--- config.mk ---
export PLATFORM = ihp-sg13g2
export DESIGN_NAME = cmp_sort_ctrl_flat
export DESIGN_NICKNAME = d
export VERILOG_FILES = /design/src/rtl/cmp_sort_ctrl_if.sv /design/src/rtl/cmp_sort_ctrl.sv /design/src/flat_wrapper.sv
export SDC_FILE = /design/constraint.sdc
export NUM_CORES = 1
export LEC_CHECK = 0
export BUFFER_PORTS_ARGS = -buffer_cell sg13g2_buf_4
export CORE_MARGIN = 18
export CORE_UTILIZATION = 65
export CTS_CLUSTER_SIZE = 7
export DETAILED_ROUTE_END_ITERATION = 12
export PLACE_DENSITY = 0.95
export SKIP_CTS_REPAIR_TIMING = 1
export SYNTH_ARGS = -nofsm -noshare
export SYNTH_HDL_FRONTEND = slang
export SYNTH_SLANG_ARGS = --single-unit
--- constraint.sdc ---
create_clock -name clk -period 4.3 [get_ports clk]
set_input_delay 0.86 -clock clk [delete_from_list [all_inputs] [get_ports clk]]
set_output_delay 0.86 -clock clk [all_outputs]
set_load 0.05 [all_outputs]
--- src/rtl/cmp_sort_ctrl_if.sv ---
// cmp_sort_ctrl_if: stream bundle for the sorter.
//   Input side : in_valid/in_ready/in_data   (producer -> sorter)
//   Output side: out_valid/out_ready/out_data/out_last (sorter -> consumer)
//   slave  modport: the sorter's view
//   master modport: the producer/consumer (testbench) view
interface cmp_sort_ctrl_if #(
    parameter int WIDTH = 4
);
    logic             in_valid;
    logic             in_ready;
    logic [WIDTH-1:0] in_data;
    logic             out_valid;
    logic             out_ready;
    logic [WIDTH-1:0] out_data;
    logic             out_last;

    modport slave (
        input  in_valid, in_data, out_ready,
        output in_ready, out_valid, out_data, out_last
    );

    modport master (
        output in_valid, in_data, out_ready,
        input  in_ready, out_valid, out_data, out_last
    );
endinterface

--- src/rtl/cmp_sort_ctrl.sv ---
// simple_comparator: unsigned 4-bit magnitude comparator, one-hot result.
//   a, b       : operands
//   a_greater  : a > b
//   a_equal    : a == b
//   a_less     : a < b
module simple_comparator (
    input  logic [3:0] a,
    input  logic [3:0] b,
    output logic       a_greater,
    output logic       a_equal,
    output logic       a_less
);
    assign a_greater = (a > b);
    assign a_equal   = (a == b);
    assign a_less    = (a < b);
endmodule

// cmp_sort_ctrl: loads DEPTH words, bubble-sorts them in place through one
// shared comparator (one compare per cycle, early exit on a swap-free pass),
// then streams them out smallest first.
//   clk, rst_n : clock, async active-low reset (aborts any burst in flight)
//   bus        : slave side of cmp_sort_ctrl_if (input and output streams)
//   busy       : high while sorting or streaming out
//   swap_count : swaps made for the current burst, held until the next burst
// WIDTH must stay 4 to match the comparator; DEPTH may be 2..16.
module cmp_sort_ctrl #(
    parameter int DEPTH = 4,
    parameter int WIDTH = 4
) (
    input  logic               clk,
    input  logic               rst_n,
    cmp_sort_ctrl_if.slave     bus,
    output logic               busy,
    output logic [7:0]         swap_count
);
    localparam int IDXW = (DEPTH > 2) ? $clog2(DEPTH) : 1;
    localparam logic [IDXW-1:0] LAST_IDX = IDXW'(DEPTH - 1);
    localparam logic [IDXW-1:0] LAST_J   = IDXW'(DEPTH - 2);

    typedef enum logic [1:0] {LOAD, SORT, OUT} state_t;

    state_t            state, state_nxt;
    logic [WIDTH-1:0]  mem [DEPTH];
    logic [IDXW-1:0]   wr_idx, rd_idx, j, pass;
    logic [IDXW-1:0]   j_nxt;
    logic              swapped;
    logic [WIDTH-1:0]  cmp_a, cmp_b;
    logic              a_gt, a_eq, a_lt;
    logic              do_swap;
    logic              pass_end, sort_done;
    logic              in_fire, out_fire;

    assign j_nxt = j + 1'b1;
    assign cmp_a = mem[j];
    assign cmp_b = mem[j_nxt];

    simple_comparator u_cmp (
        .a         (cmp_a),
        .b         (cmp_b),
        .a_greater (a_gt),
        .a_equal   (a_eq),
        .a_less    (a_lt)
    );

    // Only a strict "greater" swaps, so equal keys keep their order. The
    // result is one-hot; qualifying with the other two flags keeps an
    // inconsistent compare from ever reordering the array.
    assign do_swap   = (state == SORT) && a_gt && !(a_eq || a_lt);
    assign pass_end  = (j == LAST_J);
    // This cycle's swap counts toward "the pass swapped".
    assign sort_done = pass_end && (!(swapped || do_swap) || (pass == LAST_J));

    assign in_fire  = (state == LOAD) && bus.in_valid;
    assign out_fire = (state == OUT)  && bus.out_ready;

    always_ff @(posedge clk or negedge rst_n) begin
        if (!rst_n) state <= LOAD;
        else        state <= state_nxt;
    end

    always_comb begin
        state_nxt     = state;
        bus.in_ready  = 1'b0;
        bus.out_valid = 1'b0;
        bus.out_data  = '0;
        bus.out_last  = 1'b0;
        busy          = 1'b0;
        case (state)
            LOAD: begin
                bus.in_ready = 1'b1;
                if (bus.in_valid && (wr_idx == LAST_IDX)) state_nxt = SORT;
            end
            SORT: begin
                busy = 1'b1;
                if (sort_done) state_nxt = OUT;
            end
            OUT: begin
                busy          = 1'b1;
                bus.out_valid = 1'b1;
                bus.out_data  = mem[rd_idx];
                bus.out_last  = (rd_idx == LAST_IDX);
                if (bus.out_ready && (rd_idx == LAST_IDX)) state_nxt = LOAD;
            end
            default: state_nxt = LOAD;
        endcase
    end

    always_ff @(posedge clk or negedge rst_n) begin
        if (!rst_n) begin
            for (int i = 0; i < DEPTH; i++) mem[i] <= '0;
            wr_idx     <= '0;
            rd_idx     <= '0;
            j          <= '0;
            pass       <= '0;
            swapped    <= 1'b0;
            swap_count <= '0;
        end else begin
            if (in_fire) begin
                mem[wr_idx] <= bus.in_data;
                if (wr_idx == LAST_IDX) begin
                    wr_idx     <= '0;
                    swap_count <= '0;
                    j          <= '0;
                    pass       <= '0;
                    swapped    <= 1'b0;
                end else begin
                    wr_idx <= wr_idx + 1'b1;
                end
            end

            if (state == SORT) begin
                if (do_swap) begin
                    mem[j]     <= cmp_b;
                    mem[j_nxt] <= cmp_a;
                    swap_count <= swap_count + 8'd1;
                end
                if (pass_end) begin
                    j       <= '0;
                    swapped <= 1'b0;
                    if (sort_done) rd_idx <= '0;
                    else           pass   <= pass + 1'b1;
                end else begin
                    j       <= j_nxt;
                    swapped <= swapped || do_swap;
                end
            end

            if (out_fire) begin
                rd_idx <= (rd_idx == LAST_IDX) ? '0 : rd_idx + 1'b1;
            end
        end
    end
endmodule
--- src/flat_wrapper.sv ---
// flat-port wrapper written by rule: the top's interface ports become plain ports
module cmp_sort_ctrl_flat 
#(
    parameter int DEPTH = 4,
    parameter int WIDTH = 4
)
  (clk, rst_n, busy, swap_count, bus_in_valid, bus_in_data, bus_out_ready, bus_in_ready, bus_out_valid, bus_out_data, bus_out_last);
  cmp_sort_ctrl_if #(.WIDTH(WIDTH)) bus_i ();
  input  logic clk;
  input  logic rst_n;
  output logic busy;
  output logic [7:0] swap_count;
  input wire logic [$bits(bus_i.in_valid)-1:0] bus_in_valid;
  input wire logic [$bits(bus_i.in_data)-1:0] bus_in_data;
  input wire logic [$bits(bus_i.out_ready)-1:0] bus_out_ready;
  output wire logic [$bits(bus_i.in_ready)-1:0] bus_in_ready;
  output wire logic [$bits(bus_i.out_valid)-1:0] bus_out_valid;
  output wire logic [$bits(bus_i.out_data)-1:0] bus_out_data;
  output wire logic [$bits(bus_i.out_last)-1:0] bus_out_last;
  assign bus_i.in_valid = bus_in_valid;
  assign bus_i.in_data = bus_in_data;
  assign bus_i.out_ready = bus_out_ready;
  assign bus_in_ready = bus_i.in_ready;
  assign bus_out_valid = bus_i.out_valid;
  assign bus_out_data = bus_i.out_data;
  assign bus_out_last = bus_i.out_last;
  cmp_sort_ctrl #(.DEPTH(DEPTH), .WIDTH(WIDTH)) u_core (.clk(clk), .rst_n(rst_n), .bus(bus_i), .busy(busy), .swap_count(swap_count));
endmodule
==> run metrics, run 1 <==
result of the run completed; Max FO, Critical Path 8; number of cells in the finished layout apart from fillers roughly 360; # placed instances 349; Cell variety after synth 31; dominant cell type by count on the critical path buf_1; average cell area after synthesis around 15 um^2; Final Max Slew Viols 0; n_taps 0; Starting Density 69.2%; Skew-Pair Late Insertion Delay 0.23 ns; Metal4 Wirelength 874 um; Placement Cell Area 4980 um^2; Hold WC Path Type register to register; Reg area 1710 um^2; Synth Net Count 322; total of max-cap violations 0; DIE AREA 14,400 um^2; transition time at the pin with the least slew margin 0.378 ns; area of the multi-input gates 2600 um^2; time the final worst path needs with I/O delays and setup 2.30 ns; setup TNS after final layout 0 ns; Static Leak 125 nW; worst-case headroom to the max-slew limit 84.9%; Std-Cell Core Area 6630 um^2; cell area after layout 5130 um^2; portion of the post-synthesis area used by sequential elements between 30% and 40%; element type at the critical path start register; setup skew after layout about 0.0058 ns; number of primary I/O pins 24; HPWL after DPL 7.12 mm; final hold slack 0.318 ns; TritonCTS clock tree built; number of buffers and inverters on the critical path 6; series of cell instances along the critical path buf_1 -> buf_1 -> buf_1 -> nand3b_1 -> o21ai_1 -> a221oi_1 -> or3_1 -> a21oi_2 -> buf_1 -> buf_1 -> buf_1 -> nand4_1 -> mux2_1; Metal3 wire length around 3.8 mm; total global routing track utilization 9.31%; overflow left after global routing 0; share of layout cells above drive strength 1 9.64%; Pwr Total 1.80 mW; via count of the first global-routing pass 2,319; first drt pass iteration count 4; number of warnings printed during yosys synthesis 1; CTS HTree Levels 3; origin of the critical flop-to-flop path u_core.j[0]; final clock period utilization by the worst path 53.5%; number of clock buffers inserted by TritonCTS 9; placer congestion estimate 0.498; main flop type after synthesis dfrbpq_1; endpoint kind of the worst setup timing path register; startpoint of the worst hold path u_core.pass[1]; ratio of routed vias to standard cells approximately 7; Bufs on Longest Clock Path 2; post-synthesis sequential element count 35; power per standard cell area 351 nW/um^2; total number of vias 2,537; worst reg-to-reg setup slack 2.00 ns; Clk pin slew, worst setup/hold paths 0.04 ns; endpoint with the worst hold slack u_core.pass[1]; # port buffers 23; largest stage delay on the critical path 0.23 ns; remaining routing DRC violations 0; unrepaired setup endpoints after global routing false; Routed Metal2 length roughly 4.5 mm; worst hold path cell count 1; average detailed-routed wire length per instance 25.3 um; Routed Wire Length 9.20 mm; Initial DRC Count 276; antenna violations before repair 0; Mapped Cells 314; number of fill cells in the layout 292; wire length of the first global-routing pass 15.0 mm; cell family with the largest share of critical-path delay buffers and inverters; Worst R2R Path Depth 13; post-synthesis instance area ~4600 um^2; die boundary height 120 um; worst supply voltage drop on vdd 2840 uV; pin count of the biggest net entering global routing 9; root buf cell buf_4; Required @ worst endpoint roughly 4.4 ns; Die Wd approximately 120 um; maximum clock frequency 435 MHz; # rows 21; total inserted antenna cells 0; Reg2Reg Capture Point u_core.swap_count[7]; number of endpoints with negative hold slack in the final report 0; count of nets left with antenna violations after detail routing 0; clock net sink count 35; Syn-to-layout area delta 11.9%; Final Net Count 368; Critical Path AT 2.41 ns; Crit-path slowest cell or3_1; Crit Path Category register to register; Finish-stage setup viols 0; path length in cells of the critical path 13; number of max-fanout violations in the final report 0
-- per-stage QoR --
stage,utilization (%),setup slack [ns]
floorplan,-,2.39
global placement,75.1,2.14
detailed placement,75.1,2.06
CTS,77.4,2.04
global route,77.4,1.82
finish,77.4,2.00
-- final cells by class --
type	instances	share of cell area, %
Sequential cell	35	33.4
Clock inverter	5	0.530
Timing Repair Buffer	49	10.2
Multi-Input combinational cell	239	50.6
Inverter	26	2.76
Clock buffer	9	2.54
-- how the worst max path moves through the flow --
stage               startpoint              endpoint
2_1_floorplan  u_core.state[1]          bus_out_last
3_3_place_gp      bus_in_valid        u_core.mem[14]
3_5_place_dp       u_core.j[0]  u_core.swap_count[7]
4_1_cts            u_core.j[0]  u_core.swap_count[7]
5_1_grt            u_core.j[0]  u_core.swap_count[7]
6_report           u_core.j[0]  u_core.swap_count[7]
-- synthesized netlist by cell type, types with 2 or more instances --
| library cell | number | area (um^2) |
|---|---|---|
| dfrbpq_1 | 35 | 1710 |
| o21ai_1 | 33 | 299 |
| nand2_1 | 32 | 232 |
| inv_1 | 26 | 142 |
| mux2_1 | 25 | 454 |
| and2_1 | 21 | 191 |
| nand2b_1 | 16 | 145 |
| nand3_1 | 16 | 145 |
| nor2_1 | 16 | 116 |
| a21oi_1 | 13 | 118 |
| buf_1 | 10 | 72.6 |
| a22oi_1 | 9 | 97.6 |
| nand4_1 | 9 | 98.0 |
| nor2b_1 | 6 | 54.4 |
| or2_1 | 6 | 54.4 |
| a221oi_1 | 5 | 72.6 |
| and4_1 | 5 | 72.6 |
| mux4_1 | 5 | 191 |
| nor3_1 | 5 | 45.4 |
| nand3b_1 | 4 | 50.8 |
| a21o_1 | 3 | 38.1 |
| nor4_1 | 3 | 32.7 |
| and3_1 | 2 | 25.4 |
| buf_4 | 2 | 29.0 |
-- worst reg2reg max path: cells and delay by family (launching register included) --
kind                   cells  stage delay, ns
AO/OA/AOI/OAI              3            0.28
buffers and inverters      6            1.03
flip-flops                 1            0.22
multiplexers               1            0.16
AND/OR/NAND/NOR            3            0.49
-- cells by family after synthesis --
group	count (synthesis)	share of synthesized area (%)
buf+inv	40	6.01
xor+xnor	1	0.316
mux	30	14.0
flops	35	37.4
compound gates	64	14.0
simple gates	144	28.3
-- sequential cells by signal, summed over array words and instances, names as in the netlist --
register,cells
u_core.wr_idx,2
u_core.j,2
u_core.pass,2
u_core.mem,16
u_core.swap_count,8
u_core.rd_idx,2
u_core.state,2
u_core.swapped,1
-- metal layers --
metal   share of wire (%)  GRT usage [%]  up-vias
Metal2                 49           24.7     1124
Metal1                  -              -     1232
Metal4                9.5          0.630        8
Metal3                 41           13.4      173
Metal5               0.58              0        -
-- power by group --
part           internal (mW)  switching, mW  total [mW]
sequential             0.626          0.113       0.739
combinational          0.395          0.509       0.904
clock                 0.0801         0.0812       0.161
total                   1.10          0.703        1.80
-- cell usage in the layout (no fill, tap or decap) --
cell type and n:
a21o_1 3, a21oi_1 13, a21oi_2 1, a221oi_1 5, a22oi_1 9, and2_1 21, and3_1 2, and4_1 5
buf_1 26, buf_4 32, dfrbpq_1 35, inv_1 31, mux2_1 25, mux4_1 5, nand2_1 32, nand2b_1 16
nand3_1 16, nand3b_1 4, nand4_1 9, nor2_1 16, nor2_2 1, nor2b_1 6, nor2b_2 1, nor3_1 5
nor4_1 3, o21ai_1 33, or2_1 6, or3_1 1, xnor2_1 1
Note: power is estimated with default switching activity, not from simulation.
==> run 2: changes to the inputs <==
--- a/config.mk
+++ b/config.mk
@@ -7,10 +7,10 @@
 export LEC_CHECK = 0
 export BUFFER_PORTS_ARGS = -buffer_cell sg13g2_buf_4
 export CORE_MARGIN = 18
-export CORE_UTILIZATION = 65
+export CORE_UTILIZATION = 60
 export CTS_CLUSTER_SIZE = 7
 export DETAILED_ROUTE_END_ITERATION = 12
-export PLACE_DENSITY = 0.95
+export PLACE_DENSITY = 0.89
 export SKIP_CTS_REPAIR_TIMING = 1
 export SYNTH_ARGS = -nofsm -noshare
 export SYNTH_HDL_FRONTEND = slang
==> constraint.sdc (replaced) <==
create_clock -name clk -period 2.38 [get_ports clk]
set_input_delay 0.476 -clock clk [delete_from_list [all_inputs] [get_ports clk]]
set_output_delay 0.476 -clock clk [all_outputs]
set_load 0.05 [all_outputs]
==> run 2 against run 1 <==
  * Global-route usage is 0.72 points lower
  * Wire length is 0.23% lower
  * First-iteration DRC count is 44% lower
  * Die area is 5.8% higher
  * Worst setup slack worse by 1.6 ns
  * Count of clock-buffer cells in the layout stayed put
  * Cell area stayed put
  * Sequential power is 80% higher
  * Combinational power is 79% higher
  * Flip-flop and latch count stayed put
  * Core utilization is 6.4 points lower
  * Register-to-register slack worse by 1.6 ns
==> run metrics, run 2 (same netlist as run 1, synthesis figures left out) <==
result of the run completed; Skew-Pair Late Insertion Delay 0.23 ns (about the same); first drt pass iteration count 4 (unchanged); average detailed-routed wire length per instance 25.3 um (-0.23%); # rows 22 (+4.8%); register ranked first by flip-flop count u_core.mem; top library cells by usage in the layout, fill and taps aside 35 x dfrbpq_1, 33 x o21ai_1, 32 x nand2_1, 32 x buf_4, 31 x inv_1; series of cell instances along the critical path buf_1 -> nand3b_1 -> nand3_1 -> o21ai_1 -> nor2_2 -> a21oi_2 -> buf_1 -> buf_1 -> nand4_1 -> mux2_1; total number of vias 2,422 (-4.5%); total global routing track utilization 8.59% (-0.72 points); pin count of the biggest net entering global routing 9 (unchanged); Sequential Power Share 41.2% (+0.2 points); Static Leak 159 nW (+26%); n_taps 0 (unchanged); area of the multi-input gates 2600 um^2 (unchanged); Switch Pwr 1.25 mW (+78%); overflow left after global routing 0 (unchanged); Final Net Count 368 (unchanged); HPWL after DPL 7.20 mm (+1.3%); Syn-to-layout area delta 11.9% (unchanged); number of clock buffers inserted by TritonCTS 9 (unchanged); ratio of routed vias to standard cells 6.67 (-4.5%); clock net sink count 35 (unchanged); total of max-cap violations 0 (unchanged); wire length of the first global-routing pass 14.9 mm (-0.33%); Required @ worst endpoint 2.49 ns (-1.92 ns); Top Registers u_core.mem (16), u_core.swap_count (8); share of layout cells above drive strength 1 9.64% (unchanged); Bufs on Longest Clock Path 2 (unchanged); number of fill cells in the layout 359 (+23%); power per standard cell area 632 nW/um^2 (+80%); setup TNS after final layout 0 ns (unchanged); CTS HTree Levels 3 (unchanged); Initial DRC Count 154 (-44%); setup skew after layout 0.00626 ns (+0.000476 ns); Crit Path Category register to register; total inserted antenna cells 0 (unchanged); number of buffers and inverters on the critical path 3 (-3); # port buffers 23 (unchanged); root buf cell buf_4; count of nets left with antenna violations after detail routing 0 (unchanged); Critical Path AT 2.04 ns (-0.37 ns); Routed Wire Length 9.18 mm (-0.23%); number of primary I/O pins 24 (unchanged); number of flip-flops under the largest register name 16 (unchanged); time the final worst path needs with I/O delays and setup 1.93 ns (-0.369 ns); share of the core filled with cells in the final layout 71.1% (-6.4 points); largest stage delay on the critical path 0.34 ns (+0.11 ns); placer congestion estimate 0.536 (+7.6%); element type at the critical path start register; number of max-fanout violations in the final report 0 (unchanged); Final Max Slew Viols 0 (unchanged); Hold WC Path Type register to register; Internal 1.99 mW (+81%); sw frac 38.6% (-0.37 points); Comb pwr share 49.9% (-0.2 points); Clk pin slew, worst setup/hold paths 0.04 ns (about the same); unrepaired setup endpoints after global routing false; TritonCTS clock tree built; Starting Density 63.5% (-5.7 points); Reg area 1710 um^2 (unchanged); maximum clock frequency 518 MHz (+19%); leading cell type in the layout, fill and taps excluded dfrbpq_1; number of endpoints with negative hold slack in the final report 0 (unchanged); Crit-path slowest cell o21ai_1; via count of the first global-routing pass 2,442 (+5.3%); worst-case headroom to the max-slew limit 85.5% (+0.60 points); Finish-stage setup viols 0 (unchanged); Std-Cell Core Area 7220 um^2 (+9.0%); remaining routing DRC violations 0 (unchanged); cell family with the largest share of critical-path delay simple AND/OR/NAND/NOR gates; Max FO, Critical Path 8 (unchanged); antenna violations before repair 0 (unchanged); clock group share of total power 9.0% (about the same); Die Wd 123 um (+2.9%); DIE AREA 15,200 um^2 (+5.8%); final clock period utilization by the worst path 81.1% (+28 points); dominant cell type by count on the critical path buf_1; endpoint kind of the worst setup timing path register; die boundary height 123 um (+2.9%); worst supply voltage drop on vdd 6040 uV (+110%); transition time at the pin with the least slew margin 0.363 ns (-0.0151 ns)
==> run 2: cell counts in the layout (fill, tap and decap cells not counted) <==
No cell type changed its count.
==> run 2: final cells by class <==
cell class / instances / share of cell area, %
inverter: 26 / 2.76
clock inverter: 5 / 0.530
sequential: 35 / 33.4
multi-input combinational: 239 / 50.6
clock buffer: 9 / 2.54
timing repair buffer: 49 / 10.2
==> run 2: worst paths after layout <==
path	from	to	slack, ns	cells after the start
hold reg to reg	u_core.pass[1]	u_core.pass[1]	0.33	1
max in group asynchronous	rst_n	u_core.j[0]	1.39	3
min in group asynchronous	rst_n	u_core.pass[0]	0.44	1
setup reg to reg	u_core.j[0]	u_core.swap_count[3]	0.45	10
setup / recovery	u_core.j[0]	u_core.swap_count[3]	0.45	10
hold / removal	u_core.pass[1]	u_core.pass[1]	0.33	1
==> run 2: worst register-to-register path: cells and delay by family, from the launching register on <==
family / cells / stage delay [ns]
AND/OR/NAND/NOR: 4 / 0.53
buffers and inverters: 3 / 0.47
AO/OA/AOI/OAI: 2 / 0.43
flip-flops: 1 / 0.22
multiplexers: 1 / 0.17
==> run 2: layer usage <==
metal,routed length (um),track usage [%]
Metal2,4610,22.0
Metal5,27,0
Metal3,3980,12.9
Metal4,566,0.672
==> run 2: power by group through the flow <==
stage               registers [mW]  clock network (mW)  logic (mW)
floorplan                     1.32                   0        1.22
global placement              1.33                   0        1.54
detailed placement            1.34                   0        1.60
CTS                           1.33               0.296        1.60
global route                  1.36               0.324        1.77
finish                        1.33               0.291        1.62
==> run 2: stage by stage <==
step / hold WS (ns) / std cells / setup WS, ns / instance area (um^2) / power (mW)
after floorplan: 0.283 / 314 / 0.853 / 4590 / 2.54
after global placement: 0.306 / 349 / 0.617 / 4980 / 2.87
after detailed placement: 0.323 / 349 / 0.496 / 4980 / 2.94
after CTS: 0.330 / 363 / 0.483 / 5130 / 3.23
after global routing: 0.354 / 363 / 0.299 / 5130 / 3.46
final: 0.334 / 363 / 0.449 / 5130 / 3.24
==> run 3: changes to the inputs <==
==> constraint.sdc (replaced) <==
create_clock -name clk -period 2 [get_ports clk]
set_input_delay 0.4 -clock clk [delete_from_list [all_inputs] [get_ports clk]]
set_output_delay 0.4 -clock clk [all_outputs]
set_load 0.05 [all_outputs]
==> run 3 against run 2 <==
  * Total power grew 20%
  * Die area is the same
  * Cell area grew 0.32%
  * Count of clock-buffer cells in the layout is the same
  * Critical path type unchanged
  * Largest power group unchanged
  * Highest routed layer unchanged
==> run metrics, run 3 (same netlist as run 1, synthesis figures left out) <==
worst supply voltage drop on vdd 5130 uV (-15%); Metal3 wire length 3.89 mm (-2.3%); Metal4 Wirelength 730 um (+29%); antenna violations before repair 0 (unchanged); setup TNS after final layout 0 ns (unchanged); total number of vias 2,473 (+2.1%); count of nets left with antenna violations after detail routing 0 (unchanged); clock net sink count 35 (unchanged); Required @ worst endpoint 2.10 ns (-0.39 ns); clock group share of total power 8.7% (-0.3 points); Std-Cell Core Area 7220 um^2 (unchanged); Comb pwr share 50.3% (+0.4 points); leading cell type in the layout, fill and taps excluded dfrbpq_1; setup skew after layout 0.00623 ns (-0.0000296 ns); endpoint kind of the worst setup timing path register; TritonCTS clock tree built; Critical Path AT 1.91 ns (-0.13 ns); Starting Density 63.5% (unchanged); Hold WC Path Type register to register; final hold slack 0.323 ns (-0.0109 ns); pre-CTS worst setup slack 0.116 ns (-0.380 ns); Crit-path slowest cell dfrbpq_2; # rows 22 (unchanged); top library cells by usage in the layout, fill and taps aside 34 x dfrbpq_1, 33 x o21ai_1, 32 x nand2_1, 32 x buf_4, 31 x inv_1; final clock period utilization by the worst path 90.4% (+9.3 points); Reg area 1720 um^2 (+0.11%); Switch Pwr 1.51 mW (+21%); wire length of the first global-routing pass 15.3 mm (+2.7%); total global routing track utilization 8.74% (+0.15 points); placer congestion estimate 0.498 (-7.1%); Initial DRC Count 264 (+71%); element type at the critical path start register; result of the run completed; Top Registers u_core.mem (16), u_core.swap_count (8); total of max-cap violations 0 (unchanged); number of fill cells in the layout 357 (-0.56%); share of layout cells above drive strength 1 11.0% (+1.3 points); CTS HTree Levels 3 (unchanged); Skew-Pair Late Insertion Delay 0.22 ns (about the same); sw frac 38.8% (+0.15 points); # placed instances 350 (+0.29%); number of cells in the finished layout apart from fillers 364 (+0.28%); Internal 2.39 mW (+20%); maximum clock frequency 553 MHz (+6.8%); n_taps 0 (unchanged); register ranked first by flip-flop count u_core.mem; # port buffers 23 (unchanged); ratio of routed vias to standard cells 6.79 (+1.8%); slack of the critical path 0.191 ns (-0.258 ns); pin count of the biggest net entering global routing 9 (unchanged); via count of the first global-routing pass 2,392 (-2.0%); number of endpoints with negative hold slack in the final report 0 (unchanged); transition time at the pin with the least slew margin 0.360 ns (-0.00254 ns); dominant cell type by count on the critical path buf_1; Routed Metal2 length 4.83 mm (+5.0%); Final Max Slew Viols 0 (unchanged); number of flip-flops under the largest register name 16 (unchanged); Max FO, Critical Path 8 (unchanged); Finish-stage setup viols 0 (unchanged); remaining routing DRC violations 0 (unchanged); largest stage delay on the critical path 0.22 ns (-0.12 ns); HPWL after DPL 7.43 mm (+3.1%); Routed Wire Length 9.50 mm (+3.5%); first drt pass iteration count 4 (unchanged); die boundary height 123 um (unchanged); Syn-to-layout area delta 12.3%; area of the multi-input gates 2600 um^2 (about the same); total inserted antenna cells 0 (unchanged); series of cell instances along the critical path buf_2 -> buf_1 -> or2_1 -> mux2_1 -> a221oi_1 -> or3_2 -> a21oi_2 -> buf_1 -> buf_1 -> o21ai_1 -> a21o_1; power per standard cell area 758 nW/um^2 (+20%); Die Wd 123 um (unchanged); DIE AREA 15,200 um^2 (unchanged); Sequential Power Share 41.0% (-0.2 points); number of max-fanout violations in the final report 0 (unchanged); Bufs on Longest Clock Path 2 (unchanged); Final Net Count 369 (+0.27%); worst-case headroom to the max-slew limit 85.6% (+0.10 points); Static Leak 157 nW (-1.2%); time the final worst path needs with I/O delays and setup 1.81 ns (-0.122 ns); Crit Path Category register to register; number of clock buffers inserted by TritonCTS 9 (unchanged); root buf cell buf_4; unrepaired setup endpoints after global routing false; overflow left after global routing 0 (unchanged); average detailed-routed wire length per instance 26.1 um (+3.2%); number of primary I/O pins 24 (unchanged); Clk pin slew, worst setup/hold paths 0.04 ns (about the same)
==> run 3: through the flow <==
stage	total power, mW	area, um^2	util (%)
3_5_place_dp	3.52	4990	69.0
6_report	3.90	5150	71.3
2_1_floorplan	3.02	4590	-
5_1_grt	4.15	5150	71.3
3_3_place_gp	3.44	4990	69.0
4_1_cts	3.87	5150	71.2
==> run 3: worst max-delay path: cells and delay by family, from the launching register on <==
| family | cells | cell delay [ns] |
|---|---|---|
| compound gates | 4 | 0.55 |
| buf+inv | 4 | 0.49 |
| simple gates | 2 | 0.30 |
| flops | 1 | 0.22 |
| mux | 1 | 0.12 |
==> run 3: path summary, 6_finish.rpt <==
path | start | to | slack, ns | cells past startpoint
min in group asynchronous | rst_n | u_core.swap_count[1] | 0.38 | 1
setup reg to reg | u_core.j[0] | u_core.state[1] | 0.19 | 11
hold reg to reg | u_core.swapped | u_core.swapped | 0.32 | 2
setup / recovery | u_core.j[0] | u_core.state[1] | 0.19 | 11
hold / removal | u_core.swapped | u_core.swapped | 0.32 | 2
max in group asynchronous | rst_n | u_core.rd_idx[1] | 1.32 | 2
==> run 3: routing by layer <==
layer	share of wire [%]	track usage, %
Metal5	0.51	0
Metal4	7.7	0.153
Metal3	41	12.7
Metal2	51	23.5
==> run 3: layout make-up <==
cell class	instances	area share (%)
Clock buffer	9	2.54
Clock inverter	5	0.528
Inverter	26	2.75
Multi-Input combinational cell	239	50.5
Sequential cell	35	33.3
Timing Repair Buffer	50	10.4
==> run 3: power by group through the flow <==
stage                     clock network, mW  registers, mW  logic [mW]
final                                 0.341           1.60        1.96
after CTS                             0.350           1.59        1.93
after detailed placement                  0           1.60        1.92
after global placement                    0           1.59        1.85
after global routing                  0.381           1.63        2.14
after floorplan                           0           1.57        1.46
